## src/rtl/booth4_seq_mult_if.sv

```systemverilog
// Operand/result bundle between the operand generator (master) and the Booth multiplier (slave).
// The generator drives operator and watches finish; the multiplier returns product, finish and busy.
interface booth4_seq_mult_if #(
  parameter int WIDTH = 16
);
  logic [2*WIDTH-1:0] operator;
  logic [2*WIDTH-1:0] product;
  logic               finish;
  logic               busy;

  modport master (output operator, input product, input finish, input busy);
  modport slave  (input operator, output product, output finish, output busy);
endinterface

```

## src/rtl/booth4_seq_mult.sv

```systemverilog
// Sequential radix-4 Booth multiplier, WIDTH/2 iterations (WIDTH/2+1 unsigned); restarts when operator differs from the captured word.
// Macro BOOTH4_SIGNED_EN selects two's-complement operands; undefined gives unsigned operands zero-extended by 2 bits.
module booth4_seq_mult #(
  parameter int WIDTH     = 16,
  parameter int DONE_HOLD = 2
) (
  input logic              clk,
  input logic              rst_n,
  booth4_seq_mult_if.slave bus
);

`ifdef BOOTH4_SIGNED_EN
  localparam int BW = WIDTH;
`else
  localparam int BW = WIDTH + 2;
`endif
  localparam int N  = BW / 2;
  localparam int PW = WIDTH + 2;
  // Two guard bits above the partial product keep the running sum from wrapping before the shift.
  localparam int AW = WIDTH + 4;
  localparam int LO = 2 * WIDTH - BW;
  localparam int CW = $clog2(N + 1);
  localparam int HW = $clog2(DONE_HOLD + 2);

  typedef enum logic [1:0] {S_IDLE, S_CALC, S_DONE} state_t;

  state_t             r_state;
  state_t             w_state_nxt;
  logic [2*WIDTH-1:0] r_op_q;
  logic [AW-1:0]      r_acc;
  logic [BW-1:0]      r_b;
  logic               r_bm1;
  logic [CW-1:0]      r_cnt;
  logic [HW-1:0]      r_hold;
  logic [2*WIDTH-1:0] r_product;
  logic               r_finish;
  logic               r_busy;

  logic               w_finish_nxt;
  logic               w_busy_nxt;
  logic               w_hold_ok;
  logic               w_start;
  logic               w_last;
  logic [PW-1:0]      w_a_ext;
  logic [BW-1:0]      w_b_init;
  logic [2:0]         w_trip;
  logic [PW-1:0]      w_pp;
  logic [AW-1:0]      w_sum;
  logic [AW-1:0]      w_acc_nxt;
  logic [BW-1:0]      w_b_nxt;

`ifdef BOOTH4_SIGNED_EN
  assign w_a_ext  = {{2{r_op_q[2*WIDTH-1]}}, r_op_q[2*WIDTH-1:WIDTH]};
  assign w_b_init = bus.operator[WIDTH-1:0];
`else
  assign w_a_ext  = {2'b00, r_op_q[2*WIDTH-1:WIDTH]};
  assign w_b_init = {2'b00, bus.operator[WIDTH-1:0]};
`endif

  assign w_hold_ok = (r_hold >= HW'(DONE_HOLD));
  assign w_start   = (r_state == S_IDLE) ||
                     ((r_state == S_DONE) && w_hold_ok && (bus.operator != r_op_q));
  assign w_last    = (r_state == S_CALC) && (r_cnt == CW'(N - 1));

  assign w_trip    = {r_b[1], r_b[0], r_bm1};

  always_comb begin
    w_pp = '0;
    case (w_trip)
      3'b001, 3'b010: w_pp = w_a_ext;
      3'b011:         w_pp = w_a_ext << 1;
      3'b100:         w_pp = -(w_a_ext << 1);
      3'b101, 3'b110: w_pp = -w_a_ext;
      default:        w_pp = '0;
    endcase
  end

  assign w_sum     = r_acc + {{(AW-PW){w_pp[PW-1]}}, w_pp};
  assign w_acc_nxt = {{2{w_sum[AW-1]}}, w_sum[AW-1:2]};
  assign w_b_nxt   = {w_sum[1:0], r_b[BW-1:2]};

  // State register; finish/busy are registered copies of the next-state decode.
  always_ff @(posedge clk or negedge rst_n) begin
    if (!rst_n) begin
      r_state  <= S_IDLE;
      r_finish <= 1'b0;
      r_busy   <= 1'b0;
    end else begin
      r_state  <= w_state_nxt;
      r_finish <= w_finish_nxt;
      r_busy   <= w_busy_nxt;
    end
  end

  always_comb begin
    w_state_nxt = r_state;
    case (r_state)
      S_IDLE:  w_state_nxt = S_CALC;
      S_CALC:  if (w_last)  w_state_nxt = S_DONE;
      S_DONE:  if (w_start) w_state_nxt = S_CALC;
      default: w_state_nxt = S_IDLE;
    endcase
  end

  always_comb begin
    w_finish_nxt = (w_state_nxt == S_DONE);
    w_busy_nxt   = (w_state_nxt == S_CALC);
  end

  always_ff @(posedge clk or negedge rst_n) begin
    if (!rst_n) begin
      r_op_q    <= '0;
      r_acc     <= '0;
      r_b       <= '0;
      r_bm1     <= 1'b0;
      r_cnt     <= '0;
      r_hold    <= '0;
      r_product <= '0;
    end else begin
      if (w_start) begin
        r_op_q <= bus.operator;
        r_acc  <= '0;
        r_b    <= w_b_init;
        r_bm1  <= 1'b0;
        r_cnt  <= '0;
      end else if (r_state == S_CALC) begin
        r_acc  <= w_acc_nxt;
        r_b    <= w_b_nxt;
        r_bm1  <= r_b[1];
        r_cnt  <= r_cnt + CW'(1);
      end

      if (w_last) begin
        r_product <= {w_acc_nxt[LO-1:0], w_b_nxt};
      end

      // The first cycle in DONE already counts toward the hold.
      if (w_last) begin
        r_hold <= HW'(1);
      end else if (w_start) begin
        r_hold <= '0;
      end else if ((r_state == S_DONE) && !w_hold_ok) begin
        r_hold <= r_hold + HW'(1);
      end
    end
  end

  assign bus.product = r_product;
  assign bus.finish  = r_finish;
  assign bus.busy    = r_busy;

endmodule

```

## src/flat_wrapper.sv

```systemverilog
// flat-port wrapper written by rule: the top's interface ports become plain ports
module booth4_seq_mult_flat 
#(
  parameter int WIDTH     = 16,
  parameter int DONE_HOLD = 2
)
  (clk, rst_n, bus_operator, bus_product, bus_finish, bus_busy);
  booth4_seq_mult_if #(.WIDTH(WIDTH)) bus_i ();
  input logic clk;
  input logic rst_n;
  input wire logic [$bits(bus_i.operator)-1:0] bus_operator;
  output wire logic [$bits(bus_i.product)-1:0] bus_product;
  output wire logic [$bits(bus_i.finish)-1:0] bus_finish;
  output wire logic [$bits(bus_i.busy)-1:0] bus_busy;
  assign bus_i.operator = bus_operator;
  assign bus_product = bus_i.product;
  assign bus_finish = bus_i.finish;
  assign bus_busy = bus_i.busy;
  booth4_seq_mult #(.WIDTH(WIDTH), .DONE_HOLD(DONE_HOLD)) u_core (.clk(clk), .rst_n(rst_n), .bus(bus_i));
endmodule
```

## config.mk

```make
export PLATFORM = asap7
export DESIGN_NAME = booth4_seq_mult_flat
export DESIGN_NICKNAME = d
export VERILOG_FILES = /design/src/rtl/booth4_seq_mult_if.sv /design/src/rtl/booth4_seq_mult.sv /design/src/flat_wrapper.sv
export SDC_FILE = /design/constraint.sdc
export NUM_CORES = 1
export LEC_CHECK = 0
export ABC_CLOCK_PERIOD_IN_PS = 410
export BUFFER_PORTS_ARGS = -buffer_cell BUFx2_ASAP7_75t_R
export CAP_MARGIN = 40
export CORE_MARGIN = 1
export CORE_UTILIZATION = 45
export CORNER = BC
export CTS_BUF_LIST = BUFx2_ASAP7_75t_R BUFx4_ASAP7_75t_R BUFx8_ASAP7_75t_R
export DETAILED_ROUTE_END_ITERATION = 12
export PLACE_DENSITY_LB_ADDON = 0.15
export SETUP_SLACK_MARGIN = 2.0
export SYNTH_ARGS = -nofsm -noshare
export SYNTH_HDL_FRONTEND = slang
export SYNTH_SLANG_ARGS = --single-unit
```

## constraint.sdc

```tcl
# times in ps, capacitances in fF
create_clock -name clk -period 410 [get_ports clk]
set_clock_uncertainty 15 [all_clocks]
set_input_delay 20.5 -clock clk [delete_from_list [all_inputs] [get_ports clk]]
set_output_delay 20.5 -clock clk [all_outputs]
set_load 5 [all_outputs]
```

; ---- Word-level counts from Yosys, hierarchy flattened
; Cells that the tools add are included.
; Widths: inputs -> output; s select.
[op_classes]
n_lt_le_gt_ge = 1
shifts = 0
reduce_logical = 11
n_addsub = 5
bitwise_logic = 0
mul = 0
muxes = 15
eq_ne = 12
n_div = 0
[ops]
columns = op, n
row1 = $pmux 18 s4, 1
row2 = $mux 20, 2
row3 = $mux 18, 2
row4 = $ne 32x32->1, 1
row5 = $add 20x20->20, 1
row6 = $neg 16->18, 1
row7 = $neg 17->18, 1
row8 = $mux 2, 5
row9 = $eq 3x3->1 const B, 3
row10 = $mux 4, 2
row11 = $eq 3x2->1 const B, 2
row12 = $pmux 2 s3, 1
row13 = $add 4x1->4 const B, 1
row14 = $eq 2x1->1 const B, 2
row15 = $eq 2x2->1 const B, 2
row16 = $eq 4x4->1 const B, 1
row17 = $logic_and 1x1->1, 4
row18 = $reduce_or 2->1, 2
row19 = $eq 3x1->1 const B, 1
row20 = $reduce_bool 3->1, 1
row21 = $add 2x1->2 const B, 1
row22 = $ge 2x2->1 const B, 1
row23 = $logic_not 2->1, 1
row24 = $mux 1, 2
row25 = 3 further kinds, 3
[word_totals]
register_bits = 113
out_inout_bits = 34
mem_bits_rw = 0
romBits = 0
latchBits = 0
mem_count = 0
in_bits = 34
elab_cells = 54

; ---- Depth between registers and ports, before layout
; Gate-level depths: netlist (run 1).
[depth]
word_depth = 7
ltp_mapped = 13
mapped_depth_nobuf = 10

; ---- Worst setup path after synthesis (run 1)
; OpenSTA, ideal clock, no wires.
[synth_path]
path_kind = register -> register
start = register u_core.r_op_q[18]
end = register u_core.r_acc[11]
required_ps = 389.3
synth_period_minus_slack_ps = 342.6
n_path_buf = 1
setup_slack_ps = 67.4
t_arrival_ps = 321.8
setup_ps = 5.7
stages_incl_launch_ff = 12
cell_sequence = DFFASRHQNx1 BUFx6f AND5x2 AND3x1 XNOR2x1 OA222x2 XNOR2x2 OR2x2 OR2x2 OA211x2 XOR2x1 AO32x1
[synth_via]
elab_chain_cells = 5
word_cells_on_any_way = 10
classes_between = add/sub: 3 / eq/ne: 1 / mux: 3 / reduce/logical: 3
[synth_rtl]
columns = element, line
row1 = from (decl), booth4_seq_mult.sv:29  ; logic [2*WIDTH-1:0] r_op_q;
row2 = from (signal assigned), booth4_seq_mult.sv:121  ; r_op_q <= bus.operator;
row3 = $neg 17->18 or $neg 16->18 (tied branches), "booth4_seq_mult.sv:72, booth4_seq_mult.sv:73"
row4 = $pmux 18 s4, booth4_seq_mult.sv:69  ; case (w_trip)
row5 = $add 20x20->20, booth4_seq_mult.sv:78  ; assign w_sum = r_acc + {{(AW-PW){w_pp[PW-1]}}, w_pp};
row6 = $mux 20, booth4_seq_mult.sv:126  ; end else if (r_state == S_CALC) begin
row7 = $mux 20, booth4_seq_mult.sv:120  ; if (w_start) begin
row8 = to (signal assigned), booth4_seq_mult.sv:127  ; r_acc <= w_acc_nxt;
row9 = to (decl), booth4_seq_mult.sv:30  ; logic [AW-1:0] r_acc;
; Several ways; a longest one is shown, not always the timed one. The select of a mux whose other input is x is not followed.
; A chain may end at the register's enable or synchronous reset.

; ---- Worst setup path in the final report (run 1)
[layout_path]
start = register u_core.r_op_q[16]
end = register u_core.r_op_q[8]
[layout_via]
elab_chain_cells = 3
[layout_rtl]
columns = element, line
row1 = $ne 32x32->1, booth4_seq_mult.sv:62  ; ((r_state == S_DONE) && w_hold_ok && (bus.operator != r_op_q));
row2 = $logic_and 1x1->1, booth4_seq_mult.sv:62
row3 = $logic_or 1x1->1, booth4_seq_mult.sv:61  ; assign w_start = (r_state == S_IDLE) ||
; No other way between the ends.

==> metrics.txt, run 1 <==
post-synthesis compound-gate area fraction 23.8%; clk buf depth 2; Max Clk Rate 2.52 GHz; CP Data Required Time 436 ps; I/O Pins 68; Clock Latency Late Sink 55 ps; Adder-Cell Fraction of Synth Area 2.08%; Sw Share 39.9%; crit path DAT 422 ps; final setup fails 0; vias in the first global route 7,506; asr flop ratio synth 100%; antenna-violating nets left 0; pwr/cell area 14,400 nW/um^2; post-synthesis cell count 788; Placed Instances 1,050; vias 8,543; internal power 1.16 mW; Buffers & Inverters on Critical Path 3; Main synth FF type DFFASRHQNx1; crit path capture type flop; critical path type reg2reg; Synth top cells by count DFFASRHQNx1, INVx1, AO21x1; Final Hold Vio Count 0; fill count 1,291; Chip Height 17.7 um; post-synth top area share 36.9%; Worst slew margin 33.4%; Setup Fix Bufs, Post-CTS 0; crit-path max FO 80; outcome finished clean; Placer Congestion 0.587; share of layout cells above drive strength 1 40.6%; largest family of logic cells by synthesized area compound AO/OA/AOI/OAI gates; NumNets Final 1,103; worst-margin pin slew 213 ps; die area 313 sq um; total grt overflow 0; DRT iter0 DRCs 223; simple-gate share of the synthesized area 20.2%; total track usage 9.79%; CTS Root Cell BUFx4; Layout Cells excl Fill 1,187; Yosys Warn Count 1; leakage 69.0 nW; synthesized area 111 sq um; TNS Setup 0 ps; Antenna Diode Count 0; XOR/XNOR Fraction of Synth Area 9.64%; top-count cell post-synth DFFASRHQNx1; Die Wd 17.7 um; Remaining DRCs 0; Tcrit/Tclk final 96.7%; core footprint 241 sq um; Final Max Slew Viols 0; Synth area leader DFFASRHQNx1; maximum VDD drop 0.00652 V; CP cell instances BUFx3 -> XNOR2x2 -> OR4x1 -> OR5x1 -> OR4x1 -> AND3x2 -> BUFx6f -> NOR2x1 -> AO21x1 -> BUFx2; synth unique cells 52; initial core utilization 46.0%; Worst setup SP type flop; drt total wl 2.57 mm; CP most frequent cell OR4x1; WL/cell 2.17 um; Reg power frac 31.2%; area of the multi-input gates 61.8 sq um; Final Critical Period 396 ps; syn_area_per_cell 0.141 sq um; slowest CP cell DFFASRHQNx1; max_cap viols 0; Comb power frac 56.2%; Vias/cell 7.20; sequential-to-total area share from yosys stat 36.9%; Cell Rows 57; CP max stage delay 52 ps; Synth Register Bits 108; Clock Pin Slew Worst Setup and Hold Paths 27 ps; Sequential Area 40.9 sq um; cts bufs inserted 9; Port-buffer cells 67; Final HPWL DP 1.85 mm; TritonCTS Sinks 108; P_sw 766 uW; global-route wire length before repair 3.97 mm; drt pass-1 iters 4; largest net degree at the start of global routing 81; Final Total Pwr 1.92 mW; Final Core Density 55.4%; Worst Hold Class in2reg; RSZ-0062 raised after global routing no; power share of the clock group 12.7%; # H-tree levels 3; delay-heaviest family, CP simple AND/OR/NAND/NOR gates; TritonCTS clock tree built; Synth-to-Final Area Change 20.4%; Synth area leaders DFFASRHQNx1, XNOR2x2, AO21x1
[worst reg2reg max path, stage delays in order, from the launching register on]
cell and delay [ps]:
DFFASRHQNx1 52, BUFx3 26, XNOR2x2 29, OR4x1 24, OR5x1 34, OR4x1 36, AND3x2 30, BUFx6f 22
NOR2x1 87, AO21x1 16, BUFx2 14
[worst paths after layout]
path	from	end	slack, ps	cells past startpoint
setup reg to reg	u_core.r_op_q[16]	u_core.r_op_q[8]	14	10
setup / recovery	u_core.r_op_q[16]	u_core.r_op_q[8]	14	10
max in group asynchronous	rst_n	u_core.r_acc[1]	326	5
hold / removal	bus_operator[28]	u_core.r_op_q[28]	3	5
hold reg to reg	u_core.r_b[17]	u_core.r_b[17]	24	1
min in group asynchronous	rst_n	u_core.bus.product[1]	7	5
[routing by layer]
| metal | vias up | global-route usage [%] | routed length, um |
|---|---|---|---|
| M1 | 3192 | - | - |
| M2 | 4836 | 24.1 | 1030 |
| M3 | 472 | 19.9 | 1290 |
| M4 | 43 | 2.04 | 221 |
| M5 | 0 | 1.56 | 36 |
| M6 | 0 | 0 | 0 |
| M7 | - | 0 | 0 |
[through the flow]
| step | area (sq um) | setup WS [ps] | hold WS, ps |
|---|---|---|---|
| after global routing | 133 | 19.1 | 0.118 |
| after floorplan | 116 | 67.4 | -11.4 |
| after detailed placement | 122 | 34.1 | 23.2 |
| final | 133 | 13.7 | 3.01 |
| after global placement | 122 | 40.8 | 23.0 |
| after CTS | 133 | 31.2 | 0.380 |
[power by group through the flow]
stage	logic [mW]	registers, mW	clock network, mW
after floorplan	0.910	0.596	0
after global placement	1.05	0.610	0
after detailed placement	1.06	0.609	0
after CTS	1.08	0.599	0.247
after global routing	1.12	0.605	0.256
final	1.08	0.599	0.243
[sequential cells by signal (all words and copies together), names as in the netlist]
register,count
u_core.r_acc,17
u_core.r_cnt,4
u_core.bus.product,32
u_core.r_bm1,1
u_core.bus.finish,1
u_core.r_op_q,32
u_core.r_state,1
u_core.r_b,18
u_core.r_hold,2
[cells by family (layout without fill, tap and decap cells)]
group | Yosys count | in the layout
simple gates | 241 | 241
compound gates | 222 | 222
buf+inv | 133 | 311
flops | 108 | 108
xor+xnor | 66 | 66
fa+ha+maj | 17 | 17
other cells | 1 | 108
[timing repair]
item / CTS / global route
hold buffers: 121 / 0
resized for setup: 0 / 0
endpoints found under the hold margin: 84 / 0
[cell type report]
type / instances / area share, %
sequential: 108 / 30.7
tap: 114 / 2.49
inverter: 80 / 2.63
clock buffer: 9 / 0.688
timing repair buffer: 215 / 12.1
tie: 108 / 3.54
clock inverter: 7 / 1.58
multi-input combinational: 546 / 46.3
[placed cells by master, fill, tap and decap left out, types with 3 or more instances in the layout]
cell          Yosys  routed
AND3x2            2       3
AND3x1           25      24
AO22x1            6       6
CKINVDCx6p67      0       3
AO221x1          19      19
XOR2x2            4       4
AO31x2            6       6
OR5x1             6       6
MAJx2            16      16
OA31x2            3       3
AO211x2           3       3
OR3x1            30      30
BUFx2            37     188
XNOR2x2          55      55
OA211x2          16      16
DFFASRHQNx1     108     108
OA21x2           39      39
OA33x2            3       3
AND2x2           23      23
OR2x2            20      20
XOR2x1            3       3
NAND2x1          33      33
INVx1            79      79
AO32x1           13      13
NOR2x1           70      70
OR4x1             8       8
BUFx3             7      26
OAI21x1          14      14
NAND3x1           3       3
OA222x2           3       3
OAI22x1           8       8
TIEHIx1           1     108
AO21x1           75      75
AND4x1           13      13
AOI221x1          4       4
XNOR2x1           4       4
BUFx4             0       9
Power figures use the tool's default switching activity.
==> inputs of run 2 (changes only) <==
- CORE_UTILIZATION: 45 -> 55
==> run 2 against run 1 <==
Against the previous run: combinational power about the same; clock power shrank 6%; worst setup slack improved by 18 ps; sequential power rose by 1%; largest power group unchanged; largest cell class unchanged; register-to-register slack better by 18 ps; via count rose by 1.7%; non-clock buffer count is 8 lower; die area down 16%; flip-flop and latch count unchanged; clock-buffer cell count unchanged; global-route usage grew 1.8 points; final area is 1.1% lower; highest routed layer unchanged.
==> metrics.txt, run 2 (synthesis gave the netlist of run 1 again) <==
outcome finished clean; Sequential Area 40.9 sq um; largest net degree at the start of global routing 77; RSZ-0062 raised after global routing no; cts bufs inserted 9; DR WL M3 1.32 mm; WL M4 244 um; Placer Congestion 0.570; CP Data Required Time 444 ps; TritonCTS Sinks 108; most common cell after layout, fill and taps aside BUFx2; WL/cell 2.16 um; Placed Instances 1,034; Antenna Diode Count 0; Cell Rows 52; flop-to-flop setup slack 32 ps; TritonCTS clock tree built; I/O Pins 68; Chip Height 16.2 um; maximum VDD drop 0.00478 V; TNS Setup 0 ps; Top Layer Used M5; crit-path max FO 9; share of layout cells above drive strength 1 40.2%; fill count 1,024; max_cap viols 0; critical path type reg2reg; die area 262 sq um; most frequent cells in the layout BUFx2, DFFASRHQNx1, TIEHIx1, INVx1, AO21x1; Clock Latency Late Sink 53 ps; vias in the first global route 7,884; pwr/cell area 14,500 nW/um^2; Port-buffer cells 67; Layout Cells excl Fill 1,169; Clock Pin Slew Worst Setup and Hold Paths 27 ps; Worst slew margin 52.8%; core footprint 199 sq um; leakage 68.2 nW; Final Hold Vio Count 0; antenna-violating nets left 0; global-route wire length before repair 3.99 mm; Synth-to-Final Area Change 19.1%; total grt overflow 0; total track usage 11.6%; clk buf depth 2; # resized after CTS 0; Max Clk Rate 2.65 GHz; final setup fails 0; Remaining DRCs 0; vias 8,692; Setup Fix Bufs, Post-CTS 0; worst setup margin 32.0 ps; Routed M2 length 914 um; NumNets Final 1,095; worst-margin pin slew 151 ps; drt total wl 2.53 mm; Tcrit/Tclk final 92.2%; DRT iter0 DRCs 327; drt pass-1 iters 6; Final HPWL DP 1.80 mm; # H-tree levels 3; CTS Root Cell BUFx4; crit path DAT 412 ps; Final Critical Period 378 ps; crit path capture type flop; Vias/cell 7.44; Final Max Slew Viols 0; Worst setup SP type flop; Worst Hold Class in2reg; Setup WS pre-CTS 38.9 ps; Die Wd 16.2 um; area of the multi-input gates 61.8 sq um; CTS Hold Bufs 117; initial core utilization 55.8%
## run 2: cell count changes in the layout (fill, tap and decap cells not counted)
cell          before  now
CKINVDCx5p33       0    1
INVx3              1    2
BUFx6f             1    2
CKINVDCx6p67       3    2
BUFx2            188  186
CKINVDCx10         1    0
BUFx3             26   19
CKINVDCx8          2    1
INVx4              0    1
## run 2: metal layers
| layer | vias to the layer above | track usage, % |
|---|---|---|
| M1 | 3172 | - |
| M2 | 4873 | 27.2 |
| M3 | 589 | 24.7 |
| M4 | 58 | 2.03 |
| M5 | 0 | 2.42 |
| M6 | 0 | 0 |
| M7 | - | 0 |
## run 2: worst max-delay path: stages (launching register included)
cell         delay (ps)
DFFASRHQNx1          70
INVx1                29
OR3x1                43
OAI21x1              16
AOI221x1             31
XNOR2x2              32
AND4x1               24
AOI211x1             25
OA211x2              39
OR3x1                24
AO32x1               24
## run 2: cell type report
cell class	count	area share [%]
Multi-Input combinational cell	546	46.8
Timing Repair Buffer	207	11.8
Sequential cell	108	31.0
Tap cell	104	2.30
Clock buffer	9	0.696
Clock inverter	7	1.19
Inverter	80	2.66
Tie cell	108	3.58
## run 2: worst paths after layout
path	startpoint	to	cells after the start
max in group asynchronous	rst_n	u_core.bus.product[23]	6
worst min-delay path	bus_operator[23]	u_core.r_op_q[23]	5
worst max register to register	u_core.r_bm1	u_core.r_acc[9]	10
min in group asynchronous	rst_n	u_core.bus.product[1]	6
worst max-delay path	u_core.r_bm1	u_core.r_acc[9]	10
worst min register to register	u_core.r_b[17]	u_core.r_b[17]	1
## run 2: stage by stage
step                      util [%]  power, mW  hold slack, ps  instance area [sq um]
after floorplan                  -       1.51           -11.4                    116
after global placement        60.8       1.65            22.2                    121
after detailed placement      60.8       1.67            22.5                    121
after CTS                     66.4       1.91           0.107                    132
after global routing          66.5       1.97           0.958                    132
final                         66.5       1.92            1.86                    132
## run 2: power breakdown
| group | leakage, nW | switching [mW] | internal (mW) |
|---|---|---|---|
| combinational | 54.2 | 0.523 | 0.560 |
| sequential | 12.7 | 0.0853 | 0.520 |
| clock | 1.31 | 0.159 | 0.0698 |
==> inputs of run 3 (changes only) <==
- CORE_ASPECT_RATIO: unset -> 1.25
==> run 3 against run 2 <==
Against the previous run: critical path depth grew 1; global-route usage grew 0.35 points; non-clock buffer count grew 7; critical path type unchanged; critical endpoint unchanged; fmax shrank 0.39%; sequential power about the same; wire length grew 2.9%; largest power group unchanged.
==> metrics.txt, run 3 (synthesis gave the netlist of run 1 again) <==
outcome finished clean; most frequent cells in the layout BUFx2, DFFASRHQNx1, TIEHIx1, INVx1, AO21x1; Final Critical Period 379 ps; Tcrit/Tclk final 92.6%; Worst slew margin 48.7%; TNS Setup 0 ps; cts bufs inserted 9; Placed Area 122 sq um; worst-margin pin slew 164 ps; Final Hold Vio Count 0; clk buf depth 2; crit-path max FO 10; crit path capture type flop; final setup fails 0; core footprint 198 sq um; initial core utilization 56.0%; final hold slack 1.62 ps; Placer Congestion 0.579; vias 8,690; NumNets Final 1,102; pwr/cell area 14,500 nW/um^2; Final Max Slew Viols 0; worst setup margin 30.5 ps; Worst setup SP type flop; # H-tree levels 3; total track usage 11.9%; die area 263 sq um; I/O Pins 68; Port-buffer cells 67; Layout Cells excl Fill 1,188; total grt overflow 0; Worst Hold Class in2reg; Cell Rows 58; Synth-to-Final Area Change 20.1%; Antenna Diode Count 0; largest net degree at the start of global routing 64; Clock Latency Late Sink 54 ps; crit path DAT 412 ps; Routed M2 length 840 um; CP Data Required Time 443 ps; Setup WS pre-CTS 36.2 ps; global-route wire length before repair 4.05 mm; drt pass-1 iters 4; Clock Pin Slew Worst Setup and Hold Paths 30 ps; Max Clk Rate 2.64 GHz; Chip Height 17.9 um; Final HPWL DP 1.82 mm; Placed Instances 1,050; critical path type reg2reg; share of layout cells above drive strength 1 40.6%; RSZ-0062 raised after global routing no; most common cell after layout, fill and taps aside BUFx2; TritonCTS clock tree built; maximum VDD drop 0.00378 V; WL M4 235 um; DR WL M3 1.45 mm; CTS Root Cell BUFx4; leakage 69.1 nW; Final Core Density 67.3%; DRT iter0 DRCs 287; WL/cell 2.19 um; Vias/cell 7.31; Die Wd 14.7 um; vias in the first global route 8,056; antenna-violating nets left 0; max_cap viols 0; design area 133 sq um; TritonCTS Sinks 108; Remaining DRCs 0; Final Total Pwr 1.92 mW; drt total wl 2.60 mm
-- run 3: changes by cell type in the layout (fill, tap and decap cells not counted), moves of 2 or more --
cell / previous run / this run
BUFx2: 186 / 189
BUFx6f: 2 / 4
BUFx3: 19 / 21
INVx3: 2 / 0
-- run 3: layout make-up --
| cell class | instances | area, sq um |
|---|---|---|
| Clock buffer | 9 | 0.919 |
| Clock inverter | 7 | 1.65 |
| Sequential cell | 108 | 40.9 |
| Timing Repair Buffer | 214 | 16.2 |
| Multi-Input combinational cell | 546 | 61.8 |
| Tap cell | 116 | 3.38 |
| Fill cell | 950 | 64.8 |
| Inverter | 80 | 3.51 |
| Tie cell | 108 | 4.72 |
-- run 3: critical path, stage by stage (launching register included) --
cell and delay (ps):
DFFASRHQNx1 63, BUFx3 29, INVx2 12, OR3x1 38
OAI21x1 14, AOI221x1 30, XNOR2x2 32, AND4x1 24
AOI211x1 25, OA211x2 39, OR3x1 24, AO32x1 24
-- run 3: report_power, final --
part / internal (mW) / leakage [nW] / switching, mW
Sequential: 0.520 / 12.7 / 0.0831
Combinational: 0.561 / 54.9 / 0.524
Clock: 0.0728 / 1.44 / 0.164
-- run 3: per-layer routing --
layer / part of all wire [%] / track usage, % / vias to the layer above
M7: 0 / 0 / -
M4: 9.0 / 2.28 / 64
M6: 0 / 0 / 0
M1: - / - / 3186
M5: 2.9 / 2.90 / 0
M2: 32 / 25.5 / 4809
M3: 56 / 27.1 / 631
-- run 3: repair_timing --
item / in CTS / in global routing
gates resized for setup: 0 / 0
hold buffers: 120 / 2
setup buffers: 0 / 0
hold endpoints to repair: 93 / 2
-- run 3: worst paths after layout --
kind / startpoint / endpoint / slack (ps) / depth (start not counted)
max: u_core.r_b[0] / u_core.r_acc[9] / 31 / 11
min reg2reg: u_core.bus.product[16] / u_core.bus.product[16] / 24 / 1
max reg2reg: u_core.r_b[0] / u_core.r_acc[9] / 31 / 11
max in group asynchronous: rst_n / u_core.r_b[6] / 304 / 6
min in group asynchronous: rst_n / u_core.bus.product[25] / 9 / 6
min: bus_operator[25] / u_core.r_op_q[25] / 2 / 5
